This design was run with modified .lib files in place of the original ASAP7 PDK's. Gate delays, capacitances and power were changed (see the excerpt below), so these are not the results of the original ASAP7. The PDK's .lef, .gds and wire RC files are unchanged.

[config.mk]
export PLATFORM = asap7
export DESIGN_NAME = spi_slave_rx_flat
export DESIGN_NICKNAME = d
export VERILOG_FILES = /design/src/rtl/spi_slave_rx_if.sv /design/src/rtl/spi_slave_rx.sv /design/src/flat_wrapper.sv
export SDC_FILE = /design/constraint.sdc
export NUM_CORES = 1
export LEC_CHECK = 0
export BUFFER_PORTS_ARGS = -buffer_cell BUFx2_ASAP7_75t_R
export CAP_MARGIN = 25
export CORE_ASPECT_RATIO = 0.9
export CORE_MARGIN = 1.2
export CORE_UTILIZATION = 30
export CORNER = TC
export CTS_BUF_LIST = BUFx16f_ASAP7_75t_R
export DETAILED_ROUTE_END_ITERATION = 8
export GPL_ROUTABILITY_DRIVEN = 0
export PLACE_DENSITY = 0.56
export SYNTH_ARGS = -nofsm -noshare
export SYNTH_HDL_FRONTEND = slang
export SYNTH_SLANG_ARGS = --single-unit
export TC_NLDM_LIB_FILES = /design/modified/asap7sc7p5t_AO_RVT_TT_nldm_211120.lib /design/modified/asap7sc7p5t_INVBUF_RVT_TT_nldm_220122.lib /design/modified/asap7sc7p5t_OA_RVT_TT_nldm_211120.lib /design/modified/asap7sc7p5t_SIMPLE_RVT_TT_nldm_211120.lib /design/modified/asap7sc7p5t_SEQ_RVT_TT_nldm_220123.lib
[constraint.sdc]
# times in ps, capacitances in fF
create_clock -name sys_clk -period 290 [get_ports sys_clk]
set_clock_uncertainty 5 [all_clocks]
set_input_delay 29 -clock sys_clk [delete_from_list [all_inputs] [get_ports sys_clk]]
set_output_delay 29 -clock sys_clk [all_outputs]
set_load 2 [all_outputs]
[src/rtl/spi_slave_rx_if.sv]
// SPI slave pins plus the RX/TX byte streams of spi_slave_rx.
// slave: DUT side; master: SPI master / byte producer-consumer side.
interface spi_slave_rx_if;
  logic       spi_clk_i;
  logic       spi_mosi_i;
  logic       spi_cs_i;
  logic       spi_miso_o;
  logic [7:0] rx_data_o;
  logic       rx_valid_o;
  logic       rx_ready_i;
  logic [7:0] tx_data_i;
  logic       tx_valid_i;
  logic       tx_ready_o;
  logic       busy_o;
  logic       rx_overrun_o;
  logic       tx_underrun_o;

  modport slave (
    input  spi_clk_i, spi_mosi_i, spi_cs_i,
    input  rx_ready_i, tx_data_i, tx_valid_i,
    output spi_miso_o, rx_data_o, rx_valid_o,
    output tx_ready_o, busy_o,
    output rx_overrun_o, tx_underrun_o
  );

  modport master (
    output spi_clk_i, spi_mosi_i, spi_cs_i,
    output rx_ready_i, tx_data_i, tx_valid_i,
    input  spi_miso_o, rx_data_o, rx_valid_o,
    input  tx_ready_o, busy_o,
    input  rx_overrun_o, tx_underrun_o
  );
endinterface

[src/rtl/spi_slave_rx.sv]
// SPI mode-3 slave, oversampled by sys_clk: RX byte stream out, TX byte in.
// Ports: sys_clk, sys_rst_n (async low), bus (spi_slave_rx_if.slave).
// Option: SPI_SLAVE_RX_LOOPBACK_EN echoes last RX byte instead of IDLE_FILL.
module spi_slave_rx #(
  parameter int         SYNC_STAGES = 2,
  parameter logic [7:0] IDLE_FILL   = 8'hFF
) (
  input logic           sys_clk,
  input logic           sys_rst_n,
  spi_slave_rx_if.slave bus
);

  typedef enum logic {IDLE = 1'b0, ACTIVE = 1'b1} state_t;

  state_t state_q, state_d;

  logic [SYNC_STAGES-1:0] sclk_sync;
  logic [SYNC_STAGES-1:0] mosi_sync;
  logic [SYNC_STAGES-1:0] cs_sync;

  logic       sclk_s, mosi_s, cs_s;
  logic       sclk_d, rise_q, fall_q, mosi_q;
  logic [2:0] bit_cnt;
  logic [6:0] rx_acc;
  logic [7:0] rx_data, tx_hold, tx_shift;
  logic       rx_valid, tx_full;
  logic       overrun, underrun;
  logic       active, rise, fall, done;
  logic       consume, load, clr_flags;
  logic [7:0] rx_byte, fill;
  logic       fill_flag;

  assign sclk_s = sclk_sync[SYNC_STAGES-1];
  assign mosi_s = mosi_sync[SYNC_STAGES-1];
  assign cs_s   = cs_sync[SYNC_STAGES-1];

  // Edge pulses are registered once more so MOSI and the
  // pulse stay aligned and RX latency is SYNC_STAGES+1.
  always_ff @(posedge sys_clk or negedge sys_rst_n) begin
    if (!sys_rst_n) begin
      sclk_sync <= '1;
      mosi_sync <= '1;
      cs_sync   <= '1;
      sclk_d    <= 1'b1;
      rise_q    <= 1'b0;
      fall_q    <= 1'b0;
      mosi_q    <= 1'b1;
    end else begin
      sclk_sync <= {sclk_sync[SYNC_STAGES-2:0], bus.spi_clk_i};
      mosi_sync <= {mosi_sync[SYNC_STAGES-2:0], bus.spi_mosi_i};
      cs_sync   <= {cs_sync[SYNC_STAGES-2:0], bus.spi_cs_i};
      sclk_d    <= sclk_s;
      rise_q    <= sclk_s & ~sclk_d;
      fall_q    <= ~sclk_s & sclk_d;
      mosi_q    <= mosi_s;
    end
  end

  always_ff @(posedge sys_clk or negedge sys_rst_n) begin
    if (!sys_rst_n) state_q <= IDLE;
    else            state_q <= state_d;
  end

  always_comb begin
    state_d   = state_q;
    active    = 1'b0;
    unique case (state_q)
      IDLE:   if (!cs_s) state_d = ACTIVE;
      ACTIVE: begin
        active = 1'b1;
        if (cs_s) state_d = IDLE;
      end
      default: state_d = IDLE;
    endcase
    rise      = active & rise_q;
    fall      = active & fall_q;
    done      = rise && (bit_cnt == 3'd7);
    load      = fall && (bit_cnt == 3'd0);
    rx_byte   = {rx_acc, mosi_q};
    consume   = rx_valid & bus.rx_ready_i;
    clr_flags = ~active & bus.rx_ready_i;
  end

`ifdef SPI_SLAVE_RX_LOOPBACK_EN
  assign fill      = rx_data;
  assign fill_flag = 1'b0;
`else
  assign fill      = IDLE_FILL;
  assign fill_flag = 1'b1;
`endif

  // Counter wraps 7->0 on the byte's last sample.
  always_ff @(posedge sys_clk or negedge sys_rst_n) begin
    if (!sys_rst_n)  bit_cnt <= 3'd0;
    else if (!active) bit_cnt <= 3'd0;
    else if (rise)    bit_cnt <= bit_cnt + 3'd1;
  end

  always_ff @(posedge sys_clk or negedge sys_rst_n) begin
    if (!sys_rst_n) begin
      rx_acc   <= 7'd0;
      rx_data  <= 8'h00;
      rx_valid <= 1'b0;
      overrun  <= 1'b0;
    end else begin
      if (rise) rx_acc <= {rx_acc[5:0], mosi_q};
      // A same-cycle consume frees the slot for the new byte.
      if (done && (!rx_valid || bus.rx_ready_i)) begin
        rx_data  <= rx_byte;
        rx_valid <= 1'b1;
      end else if (consume) begin
        rx_valid <= 1'b0;
      end
      if (clr_flags)
        overrun <= 1'b0;
      else if (done && rx_valid && !bus.rx_ready_i)
        overrun <= 1'b1;
    end
  end

  always_ff @(posedge sys_clk or negedge sys_rst_n) begin
    if (!sys_rst_n) begin
      tx_hold  <= 8'h00;
      tx_full  <= 1'b0;
      tx_shift <= 8'hFF;
      underrun <= 1'b0;
    end else begin
      if (load)      tx_shift <= tx_full ? tx_hold : fill;
      else if (fall) tx_shift <= {tx_shift[6:0], 1'b1};
      if (bus.tx_valid_i && !tx_full) begin
        tx_hold <= bus.tx_data_i;
        tx_full <= 1'b1;
      end else if (load) begin
        tx_full <= 1'b0;
      end
      if (clr_flags)
        underrun <= 1'b0;
      else if (load && !tx_full && fill_flag)
        underrun <= 1'b1;
    end
  end

  assign bus.spi_miso_o    = active ? tx_shift[7] : 1'b1;
  assign bus.rx_data_o     = rx_data;
  assign bus.rx_valid_o    = rx_valid;
  assign bus.tx_ready_o    = ~tx_full;
  assign bus.busy_o        = active;
  assign bus.rx_overrun_o  = overrun;
  assign bus.tx_underrun_o = underrun;

endmodule

[src/flat_wrapper.sv]
// flat-port wrapper written by rule: the top's interface ports become plain ports
module spi_slave_rx_flat 
#(
  parameter int         SYNC_STAGES = 2,
  parameter logic [7:0] IDLE_FILL   = 8'hFF
)
  (sys_clk, sys_rst_n, bus_spi_clk_i, bus_spi_mosi_i, bus_spi_cs_i, bus_rx_ready_i, bus_tx_data_i, bus_tx_valid_i, bus_spi_miso_o, bus_rx_data_o, bus_rx_valid_o, bus_tx_ready_o, bus_busy_o, bus_rx_overrun_o, bus_tx_underrun_o);
  spi_slave_rx_if bus_i ();
  input logic sys_clk;
  input logic sys_rst_n;
  input wire logic [$bits(bus_i.spi_clk_i)-1:0] bus_spi_clk_i;
  input wire logic [$bits(bus_i.spi_mosi_i)-1:0] bus_spi_mosi_i;
  input wire logic [$bits(bus_i.spi_cs_i)-1:0] bus_spi_cs_i;
  input wire logic [$bits(bus_i.rx_ready_i)-1:0] bus_rx_ready_i;
  input wire logic [$bits(bus_i.tx_data_i)-1:0] bus_tx_data_i;
  input wire logic [$bits(bus_i.tx_valid_i)-1:0] bus_tx_valid_i;
  output wire logic [$bits(bus_i.spi_miso_o)-1:0] bus_spi_miso_o;
  output wire logic [$bits(bus_i.rx_data_o)-1:0] bus_rx_data_o;
  output wire logic [$bits(bus_i.rx_valid_o)-1:0] bus_rx_valid_o;
  output wire logic [$bits(bus_i.tx_ready_o)-1:0] bus_tx_ready_o;
  output wire logic [$bits(bus_i.busy_o)-1:0] bus_busy_o;
  output wire logic [$bits(bus_i.rx_overrun_o)-1:0] bus_rx_overrun_o;
  output wire logic [$bits(bus_i.tx_underrun_o)-1:0] bus_tx_underrun_o;
  assign bus_i.spi_clk_i = bus_spi_clk_i;
  assign bus_i.spi_mosi_i = bus_spi_mosi_i;
  assign bus_i.spi_cs_i = bus_spi_cs_i;
  assign bus_i.rx_ready_i = bus_rx_ready_i;
  assign bus_i.tx_data_i = bus_tx_data_i;
  assign bus_i.tx_valid_i = bus_tx_valid_i;
  assign bus_spi_miso_o = bus_i.spi_miso_o;
  assign bus_rx_data_o = bus_i.rx_data_o;
  assign bus_rx_valid_o = bus_i.rx_valid_o;
  assign bus_tx_ready_o = bus_i.tx_ready_o;
  assign bus_busy_o = bus_i.busy_o;
  assign bus_rx_overrun_o = bus_i.rx_overrun_o;
  assign bus_tx_underrun_o = bus_i.tx_underrun_o;
  spi_slave_rx #(.SYNC_STAGES(SYNC_STAGES), .IDLE_FILL(IDLE_FILL)) u_core (.sys_clk(sys_clk), .sys_rst_n(sys_rst_n), .bus(bus_i));
endmodule
[asap7_excerpts/config.mk]
# Excerpt of asap7/config.mk
# A value set with ?= is a default, which the design's own settings replace.
export DONT_USE_CELLS          = *x1p*_ASAP7* *xp*_ASAP7*
export DONT_USE_CELLS          += SDF* ICG*
export PLACE_DENSITY ?= 0.60
export MIN_ROUTING_LAYER       ?= M2
export MIN_CLK_ROUTING_LAYER   ?= M4
export MAX_ROUTING_LAYER       ?= M7
[asap7_excerpts/tech.lef]
# Excerpt of asap7/lef/asap7_tech_1x_201209.lef
LAYER M2
  TYPE ROUTING ;
  DIRECTION HORIZONTAL ;
  WIDTH 0.018 ;
  PITCH 0.045 0.036 ;
END M2
LAYER M3
  TYPE ROUTING ;
  DIRECTION VERTICAL ;
  PITCH 0.036 ;
  WIDTH 0.018 ;
END M3
LAYER M4
  TYPE ROUTING ;
  DIRECTION HORIZONTAL ;
  PITCH 0.048 ;
  WIDTH 0.024 ;
END M4
LAYER M5
  TYPE ROUTING ;
  DIRECTION VERTICAL ;
  PITCH 0.048 ;
  WIDTH 0.024 ;
END M5
LAYER M6
  TYPE ROUTING ;
  DIRECTION HORIZONTAL ;
  PITCH 0.064 ;
  WIDTH 0.032 ;
END M6
LAYER M7
  TYPE ROUTING ;
  DIRECTION VERTICAL ;
  PITCH 0.064 ;
  WIDTH 0.032 ;
  TYPE ROUTING ;
  DIRECTION VERTICAL ;
END M7
# Excerpt of asap7/lef/asap7sc7p5t_28_R_1x_220121a.lef
SITE asap7sc7p5t
  CLASS CORE ;
  SIZE 0.054 BY 0.270 ;
END asap7sc7p5t
[asap7_excerpts/setRC.tcl]
# Excerpt of asap7/setRC.tcl
# Resistance in kohm and capacitance in fF, per um of wire. Final timing uses extracted values instead.
set_layer_rc -layer M2 -resistance 4.62311E-02 -capacitance 1.84542E-01
set_layer_rc -layer M3 -resistance 3.63251E-02 -capacitance 1.53955E-01
set_layer_rc -layer M4 -resistance 2.03083E-02 -capacitance 1.89434E-01
set_layer_rc -layer M5 -resistance 1.93005E-02 -capacitance 1.71593E-01
set_layer_rc -layer M6 -resistance 1.18619E-02 -capacitance 1.76146E-01
set_layer_rc -layer M7 -resistance 1.25311E-02 -capacitance 1.47030E-01
set_wire_rc -signal -resistance 3.23151E-02 -capacitance 1.73323E-01
set_wire_rc -clock -resistance 5.13971E-02 -capacitance 1.44549E-01
[asap7_excerpts/modified/cells.lib]
/* modified .lib: these are not the original PDK's values */
/* Excerpt of the modified library that the flow read. It holds, for a selection of cell families,
   the type with the most total area after synthesis (run 1). It also covers part of the worst setup
   path after synthesis (run 1). Some of that path's arcs have their delay table, with only the
   index points near the path's slews and loads. Of an arc's conditions, only those that set its
   delay on the path are kept. The other tables are samples, cut to their first index points. All
   files have the units and conditions of the first. Other cells, attributes and tables are omitted.
   */
/* /design/modified/asap7sc7p5t_AO_RVT_TT_nldm_211120.lib (modified) */
library (asap7sc7p5t_AO_RVT_TT_nldm_211120) {
  delay_model : table_lookup;
  capacitive_load_unit (1,ff);
  leakage_power_unit : "1pW";
  time_unit : "1ps";
  voltage_unit : "1V";
  nom_voltage : 0.7;
  lu_table_template (delay_template_7x7_x1) {
    variable_1 : input_net_transition;
    variable_2 : total_output_net_capacitance;
  }
  power_lut_template (power_template_7x7_x1) {
    variable_1 : input_transition_time;
    variable_2 : total_output_net_capacitance;
  }
  cell (AOI21x1_ASAP7_75t_R) {
    area : 0.11664;
    leakage_power () {
      value : 284.388;
    }
    pin (Y) {
      direction : output;
      function : "(!A1 * !B) + (!A2 * !B)";
      timing () {
        related_pin : "B";
        timing_sense : negative_unate;
        timing_type : combinational;
        when : "(A1 * !A2)";
        cell_rise (delay_template_7x7_x1) {
          index_1 ("10, 20");
          index_2 ("0.36, 0.72");
          values ( \
            "9.27423, 10.5787", \
            "11.7694, 13.3925" \
          );
        }
      }
      internal_power () {
        related_pin : "B";
        when : "(!A1 * !A2)";
        rise_power (power_template_7x7_x1) {
          index_1 ("5, 10, 20");
          index_2 ("0.36, 0.72");
          values ( \
            "0.197852, 0.200931", \
            "0.193371, 0.1972", \
            "0.193167, 0.193119" \
          );
        }
      }
    }
    pin (A1) {
      direction : input;
      capacitance : 0.912266;
      rise_capacitance : 0.901041;
      fall_capacitance : 0.912266;
    }
    pin (A2) {
      direction : input;
      capacitance : 0.789897;
      rise_capacitance : 0.789897;
      fall_capacitance : 0.789221;
    }
    pin (B) {
      direction : input;
      capacitance : 0.930183;
      rise_capacitance : 0.930183;
      fall_capacitance : 0.928568;
    }
  }
}
/* /design/modified/asap7sc7p5t_INVBUF_RVT_TT_nldm_220122.lib (modified) */
library (asap7sc7p5t_INVBUF_RVT_TT_nldm_211120) {
  lu_table_template (delay_template_7x7_x1) {
    variable_1 : input_net_transition;
    variable_2 : total_output_net_capacitance;
  }
  cell (BUFx3_ASAP7_75t_R) {
    area : 0.08748;
    leakage_power () {
      value : 425.643;
    }
    pin (Y) {
      direction : output;
      function : "A";
    }
    pin (A) {
      direction : input;
      capacitance : 0.572927;
      rise_capacitance : 0.572927;
      fall_capacitance : 0.572905;
    }
  }
  cell (BUFx6f_ASAP7_75t_R) {
    area : 0.1458;
    pin (Y) {
      direction : output;
      function : "A";
      timing () {
        related_pin : "A";
        timing_sense : positive_unate;
        timing_type : combinational;
        cell_fall (delay_template_7x7_x1) {
          index_1 ("5, 10, 20, 40");
          index_2 ("5.76, 11.52, 23.04");
          values ( \
            "26.2512, 31.7029, 41.4342", \
            "28.9075, 34.3702, 44.1164", \
            "34.0444, 39.5077, 49.2307", \
            "42.9233, 48.5764, 58.3792" \
          );
        }
      }
    }
    pin (A) {
      direction : input;
      capacitance : 1.09461;
      rise_capacitance : 1.09354;
      fall_capacitance : 1.09461;
    }
  }
  cell (INVx1_ASAP7_75t_R) {
    area : 0.04374;
    leakage_power () {
      value : 87.4815;
    }
    pin (Y) {
      direction : output;
      function : "!A";
      timing () {
        related_pin : "A";
        timing_sense : negative_unate;
        timing_type : combinational;
        cell_rise (delay_template_7x7_x1) {
          index_1 ("5, 10, 20");
          index_2 ("0.72, 1.44");
          values ( \
            "7.66694, 10.9238", \
            "9.65629, 12.8936", \
            "12.8685, 16.9481" \
          );
        }
      }
    }
    pin (A) {
      direction : input;
      capacitance : 0.464946;
      rise_capacitance : 0.464946;
      fall_capacitance : 0.464735;
    }
  }
}
/* /design/modified/asap7sc7p5t_OA_RVT_TT_nldm_211120.lib (modified) */
library (asap7sc7p5t_OA_RVT_TT_nldm_211120) {
  lu_table_template (delay_template_7x7_x1) {
    variable_1 : input_net_transition;
    variable_2 : total_output_net_capacitance;
  }
  power_lut_template (power_template_7x7_x1) {
    variable_1 : input_transition_time;
    variable_2 : total_output_net_capacitance;
  }
  cell (OA21x2_ASAP7_75t_R) {
    area : 0.10206;
    leakage_power () {
      value : 353.866;
    }
    pin (Y) {
      direction : output;
      function : "(A1 * B) + (A2 * B)";
      timing () {
        related_pin : "A2";
        timing_sense : positive_unate;
        timing_type : combinational;
        cell_fall (delay_template_7x7_x1) {
          index_1 ("10, 20, 40");
          index_2 ("1.44, 2.88");
          values ( \
            "39.9294, 45.4379", \
            "44.9388, 50.4453", \
            "54.5084, 60.0467" \
          );
        }
      }
      internal_power () {
        related_pin : "B";
        when : "(!A1 * A2)";
        rise_power (power_template_7x7_x1) {
          index_1 ("5, 10, 20");
          index_2 ("1.44, 2.88, 5.76");
          values ( \
            "0.133873, 0.140342, 0.146906", \
            "0.131019, 0.137293, 0.144025", \
            "0.127794, 0.130698, 0.138009" \
          );
        }
      }
    }
    pin (A1) {
      direction : input;
      capacitance : 0.482575;
      rise_capacitance : 0.476016;
      fall_capacitance : 0.482575;
    }
    pin (A2) {
      direction : input;
      capacitance : 0.508855;
      rise_capacitance : 0.508014;
      fall_capacitance : 0.508855;
    }
    pin (B) {
      direction : input;
      capacitance : 0.498209;
      rise_capacitance : 0.498209;
      fall_capacitance : 0.491647;
    }
  }
}
/* /design/modified/asap7sc7p5t_SIMPLE_RVT_TT_nldm_211120.lib (modified) */
library (asap7sc7p5t_SIMPLE_RVT_TT_nldm_211120) {
  lu_table_template (delay_template_7x7_x1) {
    variable_1 : input_net_transition;
    variable_2 : total_output_net_capacitance;
  }
  cell (AND4x1_ASAP7_75t_R) {
    area : 0.10206;
    leakage_power () {
      value : 169.515;
    }
    pin (Y) {
      direction : output;
      function : "(A * B * C * D)";
      timing () {
        related_pin : "A";
        timing_sense : positive_unate;
        timing_type : combinational;
        cell_rise (delay_template_7x7_x1) {
          index_1 ("5, 10, 20");
          index_2 ("0.72, 1.44, 2.88");
          values ( \
            "23.5104, 27.1929, 33.4244", \
            "24.5181, 28.232, 34.4176", \
            "26.8509, 30.5294, 36.7397" \
          );
        }
      }
    }
    pin (A) {
      direction : input;
      capacitance : 0.481642;
      rise_capacitance : 0.480705;
      fall_capacitance : 0.481642;
    }
    pin (B) {
      direction : input;
      capacitance : 0.447542;
      rise_capacitance : 0.447542;
      fall_capacitance : 0.438347;
    }
    pin (C) {
      direction : input;
      capacitance : 0.444936;
      rise_capacitance : 0.444936;
      fall_capacitance : 0.434233;
    }
    pin (D) {
      direction : input;
      capacitance : 0.459901;
      rise_capacitance : 0.459901;
      fall_capacitance : 0.44939;
    }
  }
  cell (NAND2x1_ASAP7_75t_R) {
    area : 0.08748;
    leakage_power () {
      value : 136.853;
    }
    pin (Y) {
      direction : output;
      function : "(!A) + (!B)";
      timing () {
        related_pin : "A";
        timing_sense : negative_unate;
        timing_type : combinational;
        cell_rise (delay_template_7x7_x1) {
          index_1 ("5, 10, 20");
          index_2 ("0.72, 1.44, 2.88");
          values ( \
            "10.896, 14.0084, 20.0789", \
            "12.6971, 15.9117, 21.962", \
            "16.5382, 19.6922, 25.8175" \
          );
        }
      }
    }
    pin (A) {
      direction : input;
      capacitance : 0.841656;
      rise_capacitance : 0.841656;
      fall_capacitance : 0.810875;
    }
    pin (B) {
      direction : input;
      capacitance : 0.841781;
      rise_capacitance : 0.840517;
      fall_capacitance : 0.841781;
    }
  }
  cell (NOR2x2_ASAP7_75t_R) {
    area : 0.1458;
    leakage_power () {
      value : 354.512;
    }
    pin (Y) {
      direction : output;
      function : "(!A * !B)";
      timing () {
        related_pin : "A";
        timing_sense : negative_unate;
        timing_type : combinational;
        cell_rise (delay_template_7x7_x1) {
          index_1 ("5, 10, 20");
          index_2 ("1.44, 2.88, 5.76");
          values ( \
            "11.2154, 14.6552, 21.4229", \
            "13.009, 16.471, 23.2725", \
            "15.8381, 19.705, 26.5578" \
          );
        }
      }
    }
    pin (A) {
      direction : input;
      capacitance : 2.08525;
      rise_capacitance : 2.01165;
      fall_capacitance : 2.08525;
    }
    pin (B) {
      direction : input;
      capacitance : 2.2149;
      rise_capacitance : 2.2149;
      fall_capacitance : 2.207;
    }
  }
  cell (OR2x2_ASAP7_75t_R) {
    area : 0.08748;
    leakage_power () {
      value : 201.249;
    }
    pin (Y) {
      direction : output;
      function : "(A) + (B)";
    }
    pin (A) {
      direction : input;
      capacitance : 0.430709;
      rise_capacitance : 0.421139;
      fall_capacitance : 0.430709;
    }
    pin (B) {
      direction : input;
      capacitance : 0.442649;
      rise_capacitance : 0.442649;
      fall_capacitance : 0.441625;
    }
  }
  cell (OR5x1_ASAP7_75t_R) {
    area : 0.11664;
    pin (Y) {
      direction : output;
      function : "(A) + (B) + (C) + (D) + (E)";
      timing () {
        related_pin : "C";
        timing_sense : positive_unate;
        timing_type : combinational;
        cell_fall (delay_template_7x7_x1) {
          index_1 ("40, 80");
          index_2 ("0.72, 1.44");
          values ( \
            "40.5181, 44.2126", \
            "45.6849, 49.4938" \
          );
        }
      }
    }
    pin (A) {
      direction : input;
      capacitance : 0.439162;
      rise_capacitance : 0.439162;
      fall_capacitance : 0.438002;
    }
    pin (B) {
      direction : input;
      capacitance : 0.399217;
      rise_capacitance : 0.389433;
      fall_capacitance : 0.399217;
    }
    pin (C) {
      direction : input;
      capacitance : 0.397805;
      rise_capacitance : 0.38774;
      fall_capacitance : 0.397805;
    }
    pin (D) {
      direction : input;
      capacitance : 0.398341;
      rise_capacitance : 0.388485;
      fall_capacitance : 0.398341;
    }
    pin (E) {
      direction : input;
      capacitance : 0.430052;
      rise_capacitance : 0.419483;
      fall_capacitance : 0.430052;
    }
  }
  cell (TIEHIx1_ASAP7_75t_R) {
    area : 0.04374;
    leakage_power () {
      value : 1.16619;
    }
    pin (H) {
      direction : output;
      function : "1";
    }
  }
  cell (XOR2x2_ASAP7_75t_R) {
    area : 0.16038;
    leakage_power () {
      value : 543.2;
    }
    pin (Y) {
      direction : output;
      function : "(A * !B) + (!A * B)";
      timing () {
        related_pin : "A";
        timing_sense : positive_unate;
        timing_type : combinational;
        when : "!B";
        cell_rise (delay_template_7x7_x1) {
          index_1 ("5, 10");
          index_2 ("1.44, 2.88, 5.76");
          values ( \
            "20.3816, 23.8383, 29.7624", \
            "21.449, 24.9032, 30.8273" \
          );
        }
      }
    }
    pin (A) {
      direction : input;
      capacitance : 0.966879;
      rise_capacitance : 0.881104;
      fall_capacitance : 0.966879;
    }
    pin (B) {
      direction : input;
      capacitance : 1.02063;
      rise_capacitance : 1.02063;
      fall_capacitance : 1.01255;
    }
  }
}
/* /design/modified/asap7sc7p5t_SEQ_RVT_TT_nldm_220123.lib (modified) */
library (asap7sc7p5t_SEQ_RVT_TT_nldm_220123) {
  lu_table_template (delay_template_7x7) {
    variable_1 : input_net_transition;
    variable_2 : total_output_net_capacitance;
  }
  power_lut_template (passive_power_template_7x1) {
    variable_1 : input_transition_time;
  }
  cell (DFFASRHQNx1_ASAP7_75t_R) {
    area : 0.37908;
    leakage_power () {
      value : 712.731;
    }
    pin (QN) {
      direction : output;
      function : "IQN";
      timing () {
        related_pin : "CLK";
        timing_sense : non_unate;
        timing_type : rising_edge;
        cell_fall (delay_template_7x7) {
          index_1 ("5, 10, 20");
          index_2 ("2.88, 5.76, 11.52");
          values ( \
            "90.7417, 108.871, 138.051", \
            "93.0763, 111.206, 140.392", \
            "97.6134, 115.746, 144.935" \
          );
        }
      }
    }
    pin (CLK) {
      direction : input;
      capacitance : 0.333287;
      rise_capacitance : 0.333287;
      fall_capacitance : 0.331989;
      internal_power () {
        when : "(!D * !RESETN * !SETN * !QN)";
        rise_power (passive_power_template_7x1) {
          index_1 ("5, 10, 20");
          values ( \
            "0.299056, 0.295801, 0.290335" \
          );
        }
      }
    }
    pin (D) {
      direction : input;
      capacitance : 0.404409;
      rise_capacitance : 0.404409;
      fall_capacitance : 0.402304;
    }
    pin (RESETN) {
      direction : input;
      capacitance : 0.532649;
      rise_capacitance : 0.532649;
      fall_capacitance : 0.530873;
    }
    pin (SETN) {
      direction : input;
      capacitance : 0.777204;
      rise_capacitance : 0.775613;
      fall_capacitance : 0.777204;
    }
    ff (IQN,IQNN) {
      clear : "!SETN";
      clocked_on : "CLK";
      next_state : "!D";
      preset : "!RESETN";
    }
  }
}
The following results are with the modified .lib, not the original.
### After elaboration in Yosys (flattened, before gate mapping)

Cells that the tools add are included.

| storage, ports and cells | value |
|---|---|
| bits in registers | 49 |
| word-level logic and storage cells | 63 |

| operators by class | value |
|---|---|
| add/subtract/negate cells | 1 |
| equal/unequal tests | 2 |
| multiplexer cells | 16 |
| bitwise logic cells | 10 |
| reductions and logical operators | 17 |

Operator list:

| kind | count |
|---|---|
| $mux 8 | 3 |
| $mux 1 | 11 |
| $reduce_bool 2->1 | 5 |
| $logic_and 1x1->1 | 7 |
| $and 1x1->1 | 6 |
| $mux 3 | 2 |
| $not 1->1 | 4 |
| $add 3x1->3 const B | 1 |
| $eq 3x3->1 const B | 1 |
| $logic_not 1->1 | 3 |
| $logic_not 3->1 | 1 |
| $ne 2x2->1 const B | 1 |
| $logic_or 1x1->1 | 1 |

### Longest topological paths before layout

Gate-level depths: netlist (run 1).

| depth | value |
|---|---|
| word-level depth | 7 |
| mapped depth | 4 |
| gate-level depth less buffers | 3 |

### Least setup slack after synthesis (run 1)

No wires, ideal clock.

| path | value |
|---|---|
| path kind | register to register |
| start | reg u_core.bit_cnt[0] |
| end | reg u_core.rx_data[1] (netlist: u_core.bus.rx_data_o[1]) |
| setup time | 31.4 ps |
| data arrival time | 228.5 ps |
| slack | 25.1 ps |
| cell stages (with the launch flop) | 5 |
| cells stage by stage | DFFASRHQNx1 > OR5x1 > BUFx6f > OA21x2 > AOI21x1 |

| on the way | value |
|---|---|
| word-level cells in the longest chain between the ends | 3 |

RTL lines:

| what | line | source |
|---|---|---|
| start, declared | spi_slave_rx.sv:23 | `logic [2:0] bit_cnt;` |
| start signal, assigned | spi_slave_rx.sv:96 | `else if (rise) bit_cnt <= bit_cnt + 3'd1;` |
| $eq 3x3->1 | spi_slave_rx.sv:77 | `done = rise && (bit_cnt == 3'd7);` |
| $logic_and 1x1->1 | spi_slave_rx.sv:77 |  |
| $logic_and 1x1->1 | spi_slave_rx.sv:108 | `if (done && (!rx_valid \|\| bus.rx_ready_i)) begin` |
| end signal, assigned | spi_slave_rx.sv:109 | `rx_data <= rx_byte;` |
| end, declared | spi_slave_rx.sv:25 | `logic [7:0] rx_data, tx_hold, tx_shift;` |

Every way passes these cells.
A chain may end at the register's enable or synchronous reset.

### Worst setup path in the final report (run 1)

| path | value |
|---|---|
| start | reg u_core.state_q |
| end | reg u_core.tx_full |

| on the way | value |
|---|---|
| word-level cells in the longest chain between the ends | 4 |

RTL lines:

| what | line | source |
|---|---|---|
| start, declared | spi_slave_rx.sv:15 | `state_t state_q, state_d;` |
| start signal, assigned | spi_slave_rx.sv:61 | `else state_q <= state_d;` |
| $mux 1 | spi_slave_rx.sv:67 | `unique case (state_q)` |
| $and 1x1->1 | spi_slave_rx.sv:76 | `fall = active & fall_q;` |
| $logic_and 1x1->1 | spi_slave_rx.sv:78 | `load = fall && (bit_cnt == 3'd0);` |
| $reduce_bool 2->1 (no line) | -- |  |
| end signal, assigned | spi_slave_rx.sv:124 | `tx_full <= 1'b0;` |
| end signal, assigned | spi_slave_rx.sv:132 | `tx_full <= 1'b1;` |
| end signal, assigned | spi_slave_rx.sv:134 | `tx_full <= 1'b0;` |
| end, declared | spi_slave_rx.sv:26 | `logic rx_valid, tx_full;` |

Every way passes these cells.

### Use of the excerpt's cells after synthesis (run 1)

Instances and area:

| cell type | count | area (um^2) |
|---|---|---|
| DFFASRHQNx1 | 49 | 18.575 |
| OA21x2 | 24 | 2.449 |
| AOI21x1 | 17 | 1.983 |
| NAND2x1 | 10 | 0.875 |
| INVx1 | 19 | 0.831 |
| AND4x1 | 8 | 0.816 |
| XOR2x2 | 2 | 0.321 |
| NOR2x2 | 2 | 0.292 |
| BUFx3 | 3 | 0.262 |
| OR2x2 | 2 | 0.175 |
| BUFx6f | 1 | 0.146 |
| OR5x1 | 1 | 0.117 |
| TIEHIx1 | 1 | 0.044 |
| other types (11) | 33 | 3.630 |
| total | 172 | 30.516 |

### Slew, load and delay along the worst setup path after synthesis (run 1)

No wires, ideal clock.

| start of the path | value |
|---|---|
| path kind | register to register |
| launch clock arrival | 0.0 ps |

Arc by arc:

| cell type | pins | edges | input slew (ps) | fanout | output load (fF) | arc delay (ps) |
|---|---|---|---|---|---|---|
| DFFASRHQNx1 | CLK -> QN | rise -> fall | 0.0 | 6 | 4.28 | 97.2 |
| OR5x1 | C -> Y | fall -> fall | 63.6 | 1 | 1.09 | 45.5 |
| BUFx6f | A -> Y | fall -> fall | 15.9 | 10 | 6.74 | 32.9 |
| OA21x2 | A2 -> Y | fall -> fall | 18.0 | 1 | 0.93 | 42.0 |
| AOI21x1 | B -> Y | fall -> rise | 15.5 | 1 | 0.40 | 10.8 |

| end of the path | value |
|---|---|
| data arrival time | 228.5 ps |
| required time | 253.6 ps |
| slack | 25.1 ps |

The following results are with the modified .lib, not the original.
==> results of run 1 <==
[timing repair]
item | 4_1_cts | 5_1_grt
setup buffers | 1 | 0
pin swaps | 0 | 0
hold buffers | 8 | 0
gates resized for setup | 3 | 1
setup endpoints to repair | 2 | 2
hold endpoints to repair | 14 | 0
cloned | 0 | 0
[cell usage after synthesis, drive strengths merged]
master     number  share of area (%)
OAI21           1               0.38
AND3            9                2.6
OR4             1               0.33
AOI211          7                4.0
INV            19                2.7
DFFASRHQN      49                 61
NAND2          11                3.3
OR2             2               0.57
OR5             1               0.38
XOR2            2                1.1
OR3             2               0.57
AND4            8                2.7
OA21           24                8.0
AND2            3               0.86
NAND3           1               0.53
BUF             7                2.1
NOR2            5                1.8
TIEHI           1               0.14
AO21            2               0.57
AOI21          17                6.5
[through the flow]
stage | power, mW | area, um^2 | setup slack [ps] | hold WS, ps | utilization [%]
after CTS | 0.484 | 39.0 | 1.12 | 1.62 | 40.2
after floorplan | 0.309 | 32.6 | 25.1 | -12.0 | -
after global routing | 0.498 | 39.1 | 2.09 | 1.44 | 40.2
after detailed placement | 0.326 | 36.5 | 16.7 | 32.9 | 37.5
final | 0.481 | 39.1 | 11.4 | 2.80 | 40.2
after global placement | 0.325 | 36.5 | 19.8 | 32.9 | 37.5
[worst reg2reg max path: stages (launching register included)]
cell and delay (ps):
DFFASRHQNx1 83, BUFx6f 35, BUFx3 44, OR2x2 39
OR3x1 17, OA21x2 32
[per-layer routing]
metal	wire [um]	vias to the layer above	global-route usage, %	part of all wire [%]
M2	219	1084	10.2	44
M1	-	710	-	-
M3	227	64	8.13	45
M7	0	-	0	0
M5	18	0	1.49	3.6
M4	33	14	1.73	6.6
M6	0	0	0	0
[final timing paths]
kind / endpoint / cells after the start / slack (ps)
setup / recovery: u_core.tx_full / 5 / 11
hold / removal: u_core.tx_hold[6] / 2 / 3
setup reg to reg: u_core.tx_full / 5 / 11
hold reg to reg: u_core.state_q / 0 / 50
max in group asynchronous: u_core.rx_acc[0] / 3 / 142
min in group asynchronous: u_core.tx_full / 2 / 5
[power breakdown]
part           total [mW]  switching (mW)  internal, mW
logic              0.0611          0.0302        0.0309
clock network       0.157          0.0628        0.0947
registers           0.262          0.0220         0.240
[flip-flops by register name (all words and copies together) (netlist names)]
signal / cells
u_core.cs_sync: 2
u_core.bit_cnt: 3
u_core.bus.tx_underrun_o: 1
u_core.fall_q: 1
u_core.rx_acc: 7
u_core.bus.rx_valid_o: 1
u_core.tx_full: 1
u_core.sclk_d: 1
u_core.tx_shift: 8
u_core.rise_q: 1
u_core.state_q: 1
u_core.mosi_sync: 2
u_core.mosi_q: 1
u_core.tx_hold: 8
u_core.bus.rx_overrun_o: 1
u_core.sclk_sync: 2
u_core.bus.rx_data_o: 8
[area by class of cell]
cell class	count	area (um^2)	share of cell area (%)
flip-flops and latches	49	18.6	47.6
multi-input cells	96	10.5	26.9
repair buffers	42	3.21	8.21
tie cells	49	2.14	5.49
well taps	68	1.98	5.08
clock buffers	5	1.60	4.11
inverters	19	0.846	2.16
clock inverters	3	0.204	0.523
[cells by family after synthesis]
| group | after synthesis | share of synthesized area [%] |
|---|---|---|
| XOR/XNOR | 2 | 1.05 |
| other | 1 | 0.143 |
| AO/OA/AOI/OAI | 51 | 19.5 |
| buffers and inverters | 26 | 4.78 |
| AND/OR/NAND/NOR | 43 | 13.7 |
| flip-flops | 49 | 60.9 |
==> results.md, run 1 <==
- Outcome: completed
- Max incr delay on CP: ~83 ps
- Critical path origin: u_core.state_q
- Starting Density: around a third
- CTS Buffer Depth: 2
- Row count: 34
- Largest net degree at the start of global routing: 27
- H-tree depth: 2
- First-pass DRT Iterations: 2
- R2R Path Start: u_core.state_q
- Synthesized area: approximately 31 um^2
- Layout Cells excl Fill: about 330
- Hold Violations, Final: 0
- RSZ-0062 raised after global routing: no
- Crit Path Class: reg2reg
- IO Port Bufs: 28
- Routed vias: between 1500 and 2000
- Sequential-to-total area share from yosys stat: between 60% and 70%
- Leakage: 58.0 nW
- Tot GR Track Use: about 4.4%
- Vias per cell: 5.66
- Vias in the first global route: about 1900
- Yosys cell types: 24
- Critical-path top delay cell: DFFASRHQNx1
- Iter 0 DRT Violations: 48
- Die Area: around 160 um^2
- Setup tns final: 0 ps
- Ys Warns: 1
- CTS root buf: BUFx16f
- Relative slew slack: between 50% and 60%
- Hold Startpoint: bus_tx_data_i[6]
- Slew Limit Fails: 0
- Worst skew pair latency: 59 ps
- Least-Margin Pin Slew: 151 ps
- CP top delay family: flip-flops
- CP endpoint kind: flop
- Post-DP HPWL: between 300 and 400 um
- Worst path cell trace: BUFx6f -> BUFx3 -> OR2x2 -> OR3x1 -> OA21x2
- Fillers: roughly 500
- Grt ovf: 0
- Critical Path AT: about 300 ps
- Worst-path maximum fanout: 13
- Diode count: 0
- Startpoint Class: flop
- Final ANT Viol Nets: 0
- Layout cell share with drive strength beyond 1: 32.3%
- Worst EP required: 319 ps
- Nets: 277
- I/O pins: 29
- Type of the tightest min-delay check: in2reg
- CTS clk-pin slew, worst paths: around 15 ps
- Placed Cells: about 310
- Tcrit/Tclk final: around 96%
- Syn_area_per_cell: 0.177 um^2
- Mapped Cells: approximately 170
- Die X: between 10 and 15 um
- Core ar.: ~100 um^2
- Commonest non-fill, non-tap cells in the layout: DFFASRHQNx1, TIEHIx1, BUFx2, OA21x2, INVx1
- Final setup viols: 0
- Worst VDD drop: 3.83 mV
- FF+latch count, synth: ~50
- Inserted Clock Buffers: 5
- Residual DRC: 0
- Pwr per Cell Area: roughly 12000 mW/mm^2
- Fmax: 3.59 GHz
- Max-Cap Viols: 0
- # clock sinks: 49
- Worst Path Buf+Inv: 2
- DR WL/cell: between 1.5 and 2 um
- CTS tree: done
- Fin crit period: 279 ps
- Area Overhead vs Synth: 28.0%
- WL final: between 400 and 500 um
- Die Y: roughly 12 um
- Global-route wire length before repair: roughly 890 um
Power figures use the tool's default switching activity.
==> inputs of run 2 (changes only) <==
==> constraint.sdc (replaced) <==
# times in ps, capacitances in fF
create_clock -name sys_clk -period 260 [get_ports sys_clk]
set_clock_uncertainty 5 [all_clocks]
set_input_delay 26 -clock sys_clk [delete_from_list [all_inputs] [get_ports sys_clk]]
set_output_delay 26 -clock sys_clk [all_outputs]
set_load 2 [all_outputs]
The following results are with the modified .lib, not the original.
==> run 2 against run 1 <==
  * The flow now finishes with violations (negative setup slack)
  * Largest power group unchanged
  * Core utilization grew 1.8 points
  * Largest cell class unchanged
  * Critical path depth is 1 lower
  * Worst hold slack lost 0.56 ps
  * Non-clock buffer count grew 13
  * Highest routed layer unchanged
  * Count of clock-buffer cells in the layout did not move
  * Setup slack got worse by 14 ps
  * Sequential share of layout area decreased by 2.0 points
  * Routed wire length did not move
  * First-iteration DRC count up 40%
  * Design area is 4.4% higher
  * Clock power increased by 12%
==> results.md, run 2 (same netlist as run 1, synthesis figures left out) <==
- Failing checks: negative setup slack
- Final ANT Viol Nets: 0
- CTS tree: done
- Tot GR Track Use: ~4.3%
- Leakage: 63.2 nW
- Inserted Clock Buffers: 5
- Critical Path AT: 231 ps
- H-tree depth: 2
- Outcome: finished with violations
- R2R Path Start: u_core.state_q
- First-pass DRT Iterations: 2
- Net Sw Frac: ~24%
- Die X: ~13 um
- Row count: 34
- Least-Margin Pin Slew: 153 ps
- Routed vias: roughly 1900
- Max-Cap Viols: 0
- Worst Path Buf+Inv: 3
- Worst EP required: between 200 and 250 ps
- Slew Limit Fails: 0
- Nets: 290
- Final instance area: approximately 40 um^2
- Layout Cells excl Fill: 344
- Power after layout: between 0.5 and 0.6 mW
- Clock power share: about a third
- Worst VDD drop: 4.33 mV
- NetSw: 0.131 mW
- Worst Setup Slack, final: -2.48 ps
- Worst path cell trace: BUFx6f -> INVx5 -> NAND2x2 -> BUFx6f
- Startpoint Class: flop
- Core ar.: between 90 and 100 um^2
- CTS clk-pin slew, worst paths: 15 ps
- Pwr per Cell Area: between 10000 and 15000 mW/mm^2
- CTS root buf: BUFx16f
- Layout cell share with drive strength beyond 1: 36.6%
- Share of power burned in registers: a little over half
- CP endpoint kind: primary output
- Tcrit/Tclk final: 101%
- Hold Violations, Final: 0
- Placed inst area: about 37 um^2
- Placed Cells: 318
- RSZ-0062 raised after global routing: yes
- CTS Buffer Depth: 2
- Commonest non-fill, non-tap cells in the layout: DFFASRHQNx1, TIEHIx1, BUFx2, OA21x2, INVx1
- Final setup viols: 5
- Die Area: between 150 and 200 um^2
- Diode count: 0
- Area Overhead vs Synth: 33.6%
- I/O pins: 29
- Fmax: around 3.8 GHz
- Fillers: 475
- Largest net degree at the start of global routing: 26
- Post-DP HPWL: around 360 um
- Max incr delay on CP: 83 ps
- Crit Path Class: reg2out
- Fin crit period: approximately 260 ps
- Residual DRC: 0
- Critical-path top delay cell: DFFASRHQNx1
- CP top delay family: flip-flops
- Die Y: 12.0 um
- R2r endpoint: u_core.rx_acc[4]
- Pint: between 0.4 and 0.5 mW
- Comb pwr share: 13.6%
- WL final: around 500 um
- Most common cell on crit path: BUFx6f
- Worst skew pair latency: between 50 and 60 ps
- Reg2Reg Depth: 5
- Iter 0 DRT Violations: 67
- Relative slew slack: 52.2%
- Starting Density: 31.4%
- Setup tns final: -6.91 ps
- Worst-path maximum fanout: 5
- Register-to-register setup slack: -1 ps
- Type of the tightest min-delay check: in2async
- Grt ovf: 0
- Vias in the first global route: 1855
- IO Port Bufs: 28
- # clock sinks: 49
- Vias per cell: between 5 and 6
- DR WL/cell: 1.45 um
- Global-route wire length before repair: between 800 and 900 um
## run 2: changes by cell type in the layout (fill, tap and decap cells not counted), sizes merged
cell,delta
BUF,+13
## run 2: area by class of cell
class / instances / area, um^2 / share of cell area, %
Sequential cell: 49 / 18.6 / 45.5
Multi-Input combinational cell: 96 / 10.7 / 26.3
Timing Repair Buffer: 55 / 4.67 / 11.4
Tie cell: 49 / 2.14 / 5.26
Tap cell: 68 / 1.98 / 4.86
Clock buffer: 5 / 1.60 / 3.93
Inverter: 19 / 0.889 / 2.18
Clock inverter: 3 / 0.204 / 0.501
## run 2: worst reg2reg max path, stage delays in order (launching register included)
cell and delay [ps]:
DFFASRHQNx1 83, BUFx6f 41, BUFx12f 31, BUFx12f 28
OA21x2 39, AOI21x1 11
## run 2: through the flow
stage	hold slack, ps	setup slack, ps	utilization (%)
6_report	2.24	-2.48	42.0
5_1_grt	6.05	-10.9	42.0
4_1_cts	4.76	-12.2	41.3
3_5_place_dp	29.9	5.12	37.9
3_3_place_gp	29.8	8.92	37.9
2_1_floorplan	-15.0	-2.33	-
## run 2: timing repair
item,CTS,global route
hold endpoints to repair,20,0
hold buffers,16,0
setup buffers,1,1
setup endpoints to repair,2,8
resized for setup,6,12
## run 2: how the worst max path moves through the flow
| stage | from | endpoint | slack [ps] | depth (start not counted) |
|---|---|---|---|---|
| after detailed placement | u_core.state_q | u_core.tx_shift[4] | 5 | 4 |
| final | u_core.state_q | bus_spi_miso_o | -2 | 4 |
| after floorplan | u_core.bit_cnt[0] | u_core.bus.rx_data_o[2] | -2 | 4 |
| after global routing | u_core.state_q | bus_spi_miso_o | -11 | 4 |
| after global placement | u_core.bit_cnt[0] | u_core.tx_full | 9 | 4 |
| after CTS | u_core.state_q | u_core.rx_acc[5] | -12 | 5 |
## run 2: power groups by stage
stage	registers, mW	clock network [mW]	logic [mW]
final	0.293	0.176	0.0736
after global routing	0.296	0.186	0.0795
after CTS	0.293	0.179	0.0710
after detailed placement	0.297	0	0.0669
after global placement	0.298	0	0.0656
after floorplan	0.294	0	0.0512
## run 2: routing by layer
metal | track usage [%] | vias to the layer above | wire length [um]
M2 | 9.88 | 1066 | 220
M5 | 1.14 | 0 | 14
M6 | 0 | 0 | 0
M3 | 7.95 | 73 | 223
M1 | - | 736 | -
M4 | 2.04 | 10 | 40
M7 | 0 | - | 0
==> inputs of run 3 (changes only) <==
--- a/config.mk
+++ b/config.mk
@@ -15,6 +15,7 @@
 export DETAILED_ROUTE_END_ITERATION = 8
 export GPL_ROUTABILITY_DRIVEN = 0
 export PLACE_DENSITY = 0.56
+export SKIP_LAST_GASP = 1
 export SYNTH_ARGS = -nofsm -noshare
 export SYNTH_HDL_FRONTEND = slang
 export SYNTH_SLANG_ARGS = --single-unit
The following results are with the modified .lib, not the original.
==> run 3 against run 2 <==
  * The run still ends with negative setup slack unresolved
  * Cell count unchanged
  * Die area unchanged
  * Flip-flop and latch count unchanged
  * Design area decreased by 0.14%
  * Setup slack got worse by 0.31 ps
  * Routed wire length decreased by 0.20%
  * Sequential power about the same
  * Sequential share of layout area increased by 0.065 points
  * Maximum frequency decreased by 0.12%
  * Register-to-register slack about the same
  * First-iteration DRC count increased by 1.5%
  * Combinational power about the same
  * Largest power group unchanged
==> results.md, run 3 (same netlist as run 1, synthesis figures left out) <==
- Outcome: finished with violations
- Failing checks: negative setup slack
- Commonest non-fill, non-tap cells in the layout: DFFASRHQNx1, TIEHIx1, BUFx2, OA21x2, INVx1
- Core ar.: around 100 um^2
- IO Port Bufs: 28
- Critical Path AT: about 230 ps
- Least-Margin Pin Slew: 152 ps
- CTS clk-pin slew, worst paths: between 15 and 20 ps
- Worst VDD drop: about 4.3 mV
- Worst EP required: ~230 ps
- Iter 0 DRT Violations: between 60 and 70
- Setup tns final: -11.6 ps
- Fmax: between 3 and 4 GHz
- Vias per cell: roughly 5.5
- Starting Density: between 30% and 40%
- Crit Path Class: reg2out
- Hold Violations, Final: 0
- Area Overhead vs Synth: 33.4%
- Grt ovf: 0
- Vias in the first global route: 1837
- H-tree depth: 2
- Comb pwr share: between 10 and 15%
- First-pass DRT Iterations: 4
- Routed vias: about 1900
- I/O pins: 29
- Relative slew slack: 52.6%
- WL final: approximately 500 um
- Die X: 13.0 um
- Max-Cap Viols: 0
- Post-DP HPWL: around 360 um
- R2R Path Start: u_core.state_q
- Clock power share: between 30% and 40%
- Worst Setup Slack, final: -2.79 ps
- Leakage: about 63 nW
- Inserted Clock Buffers: 5
- Global-route wire length before repair: 855 um
- CTS Buffer Depth: 2
- CTS root buf: BUFx16f
- Fillers: 476
- Pint: roughly 0.4 mW
- Die Y: roughly 12 um
- DR WL/cell: ~1.4 um
- Largest net degree at the start of global routing: 26
- Power after layout: ~0.54 mW
- Critical path origin: u_core.state_q
- Tot GR Track Use: under 10%
- Worst-path maximum fanout: 5
- NetSw: around 0.13 mW
- Worst skew pair latency: approximately 59 ps
- Startpoint Class: flop
- CTS tree: done
- Nets: a little under 300
- Final setup viols: 5
- Row count: 34
- Fin crit period: 263 ps
- Die Area: between 150 and 200 um^2
- Diode count: 0
- Type of the tightest min-delay check: in2async
- Net Sw Frac: 24.1%
- Final ANT Viol Nets: 0
- Tcrit/Tclk final: 101%
- CP endpoint kind: primary output
- Share of power burned in registers: a little over half
- Slew Limit Fails: 0
- RSZ-0062 raised after global routing: yes
- Layout cell share with drive strength beyond 1: roughly 36%
- # clock sinks: 49
- Pwr per Cell Area: 13300 mW/mm^2
- Residual DRC: 0
[run 3: cell types whose count changed in the layout (fill, tap and decap cells not counted)]
| cell | change |
|---|---|
| NOR2x1 | +1 |
| NOR2x2 | -1 |
[run 3: through the flow]
step	utilization [%]	cells	hold slack, ps	area [um^2]	setup WS [ps]
CTS	41.2	343	4.76	40.0	-16.0
global route	41.9	344	6.04	40.7	-10.6
finish	41.9	344	1.92	40.7	-2.79
global placement	37.9	318	29.8	36.9	8.92
detailed placement	37.9	318	29.9	36.9	5.12
floorplan	-	220	-15.0	32.6	-2.33
[run 3: worst max-delay path, cell delays in order, from the launching register on]
cell and delay, ps:
DFFASRHQNx1 84, BUFx6f 41, INVx5 12, NAND2x2 9
BUFx6f 27
[run 3: worst paths after layout]
path / endpoint / slack [ps] / depth (start not counted)
worst max-delay path: bus_spi_miso_o / -3 / 4
worst min-delay path: u_core.rx_acc[0] / 2 / 2
worst max register to register: u_core.rx_acc[4] / -2 / 5
worst min register to register: u_core.state_q / 52 / 0
max in group asynchronous: u_core.bus.rx_data_o[7] / 126 / 3
min in group sys_clk: u_core.tx_full / 7 / 2
[run 3: metal layers]
layer	share of wire [%]	vias up	routed length (um)	GRT usage, %
M7	0	-	0	0
M6	0	0	0	0
M3	45	73	225	7.93
M2	43	1059	216	9.92
M5	3.0	0	15	1.11
M1	-	736	-	-
M4	8.2	13	41	2.02
[run 3: repair_timing]
action	in CTS	in global routing
hold endpoints to repair	20	0
endpoints found under the setup margin	2	17
hold buffers	16	0
resized for setup	3	14
setup buffers	1	1
[run 3: layout make-up]
cell class / instances / area, um^2 / share of cell area, %
clock buffers: 5 / 1.60 / 3.94
clock inverters: 3 / 0.204 / 0.501
inverters: 19 / 0.889 / 2.18
multi-input cells: 96 / 10.7 / 26.2
flip-flops and latches: 49 / 18.6 / 45.6
well taps: 68 / 1.98 / 4.87
tie cells: 49 / 2.14 / 5.26
repair buffers: 55 / 4.67 / 11.5
[run 3: power groups by stage]
stage	Sequential, mW	Clock, mW	Combinational (mW)
finish	0.293	0.176	0.0734
CTS	0.293	0.179	0.0705
global placement	0.298	0	0.0656
floorplan	0.294	0	0.0512
global route	0.296	0.186	0.0792
detailed placement	0.297	0	0.0669
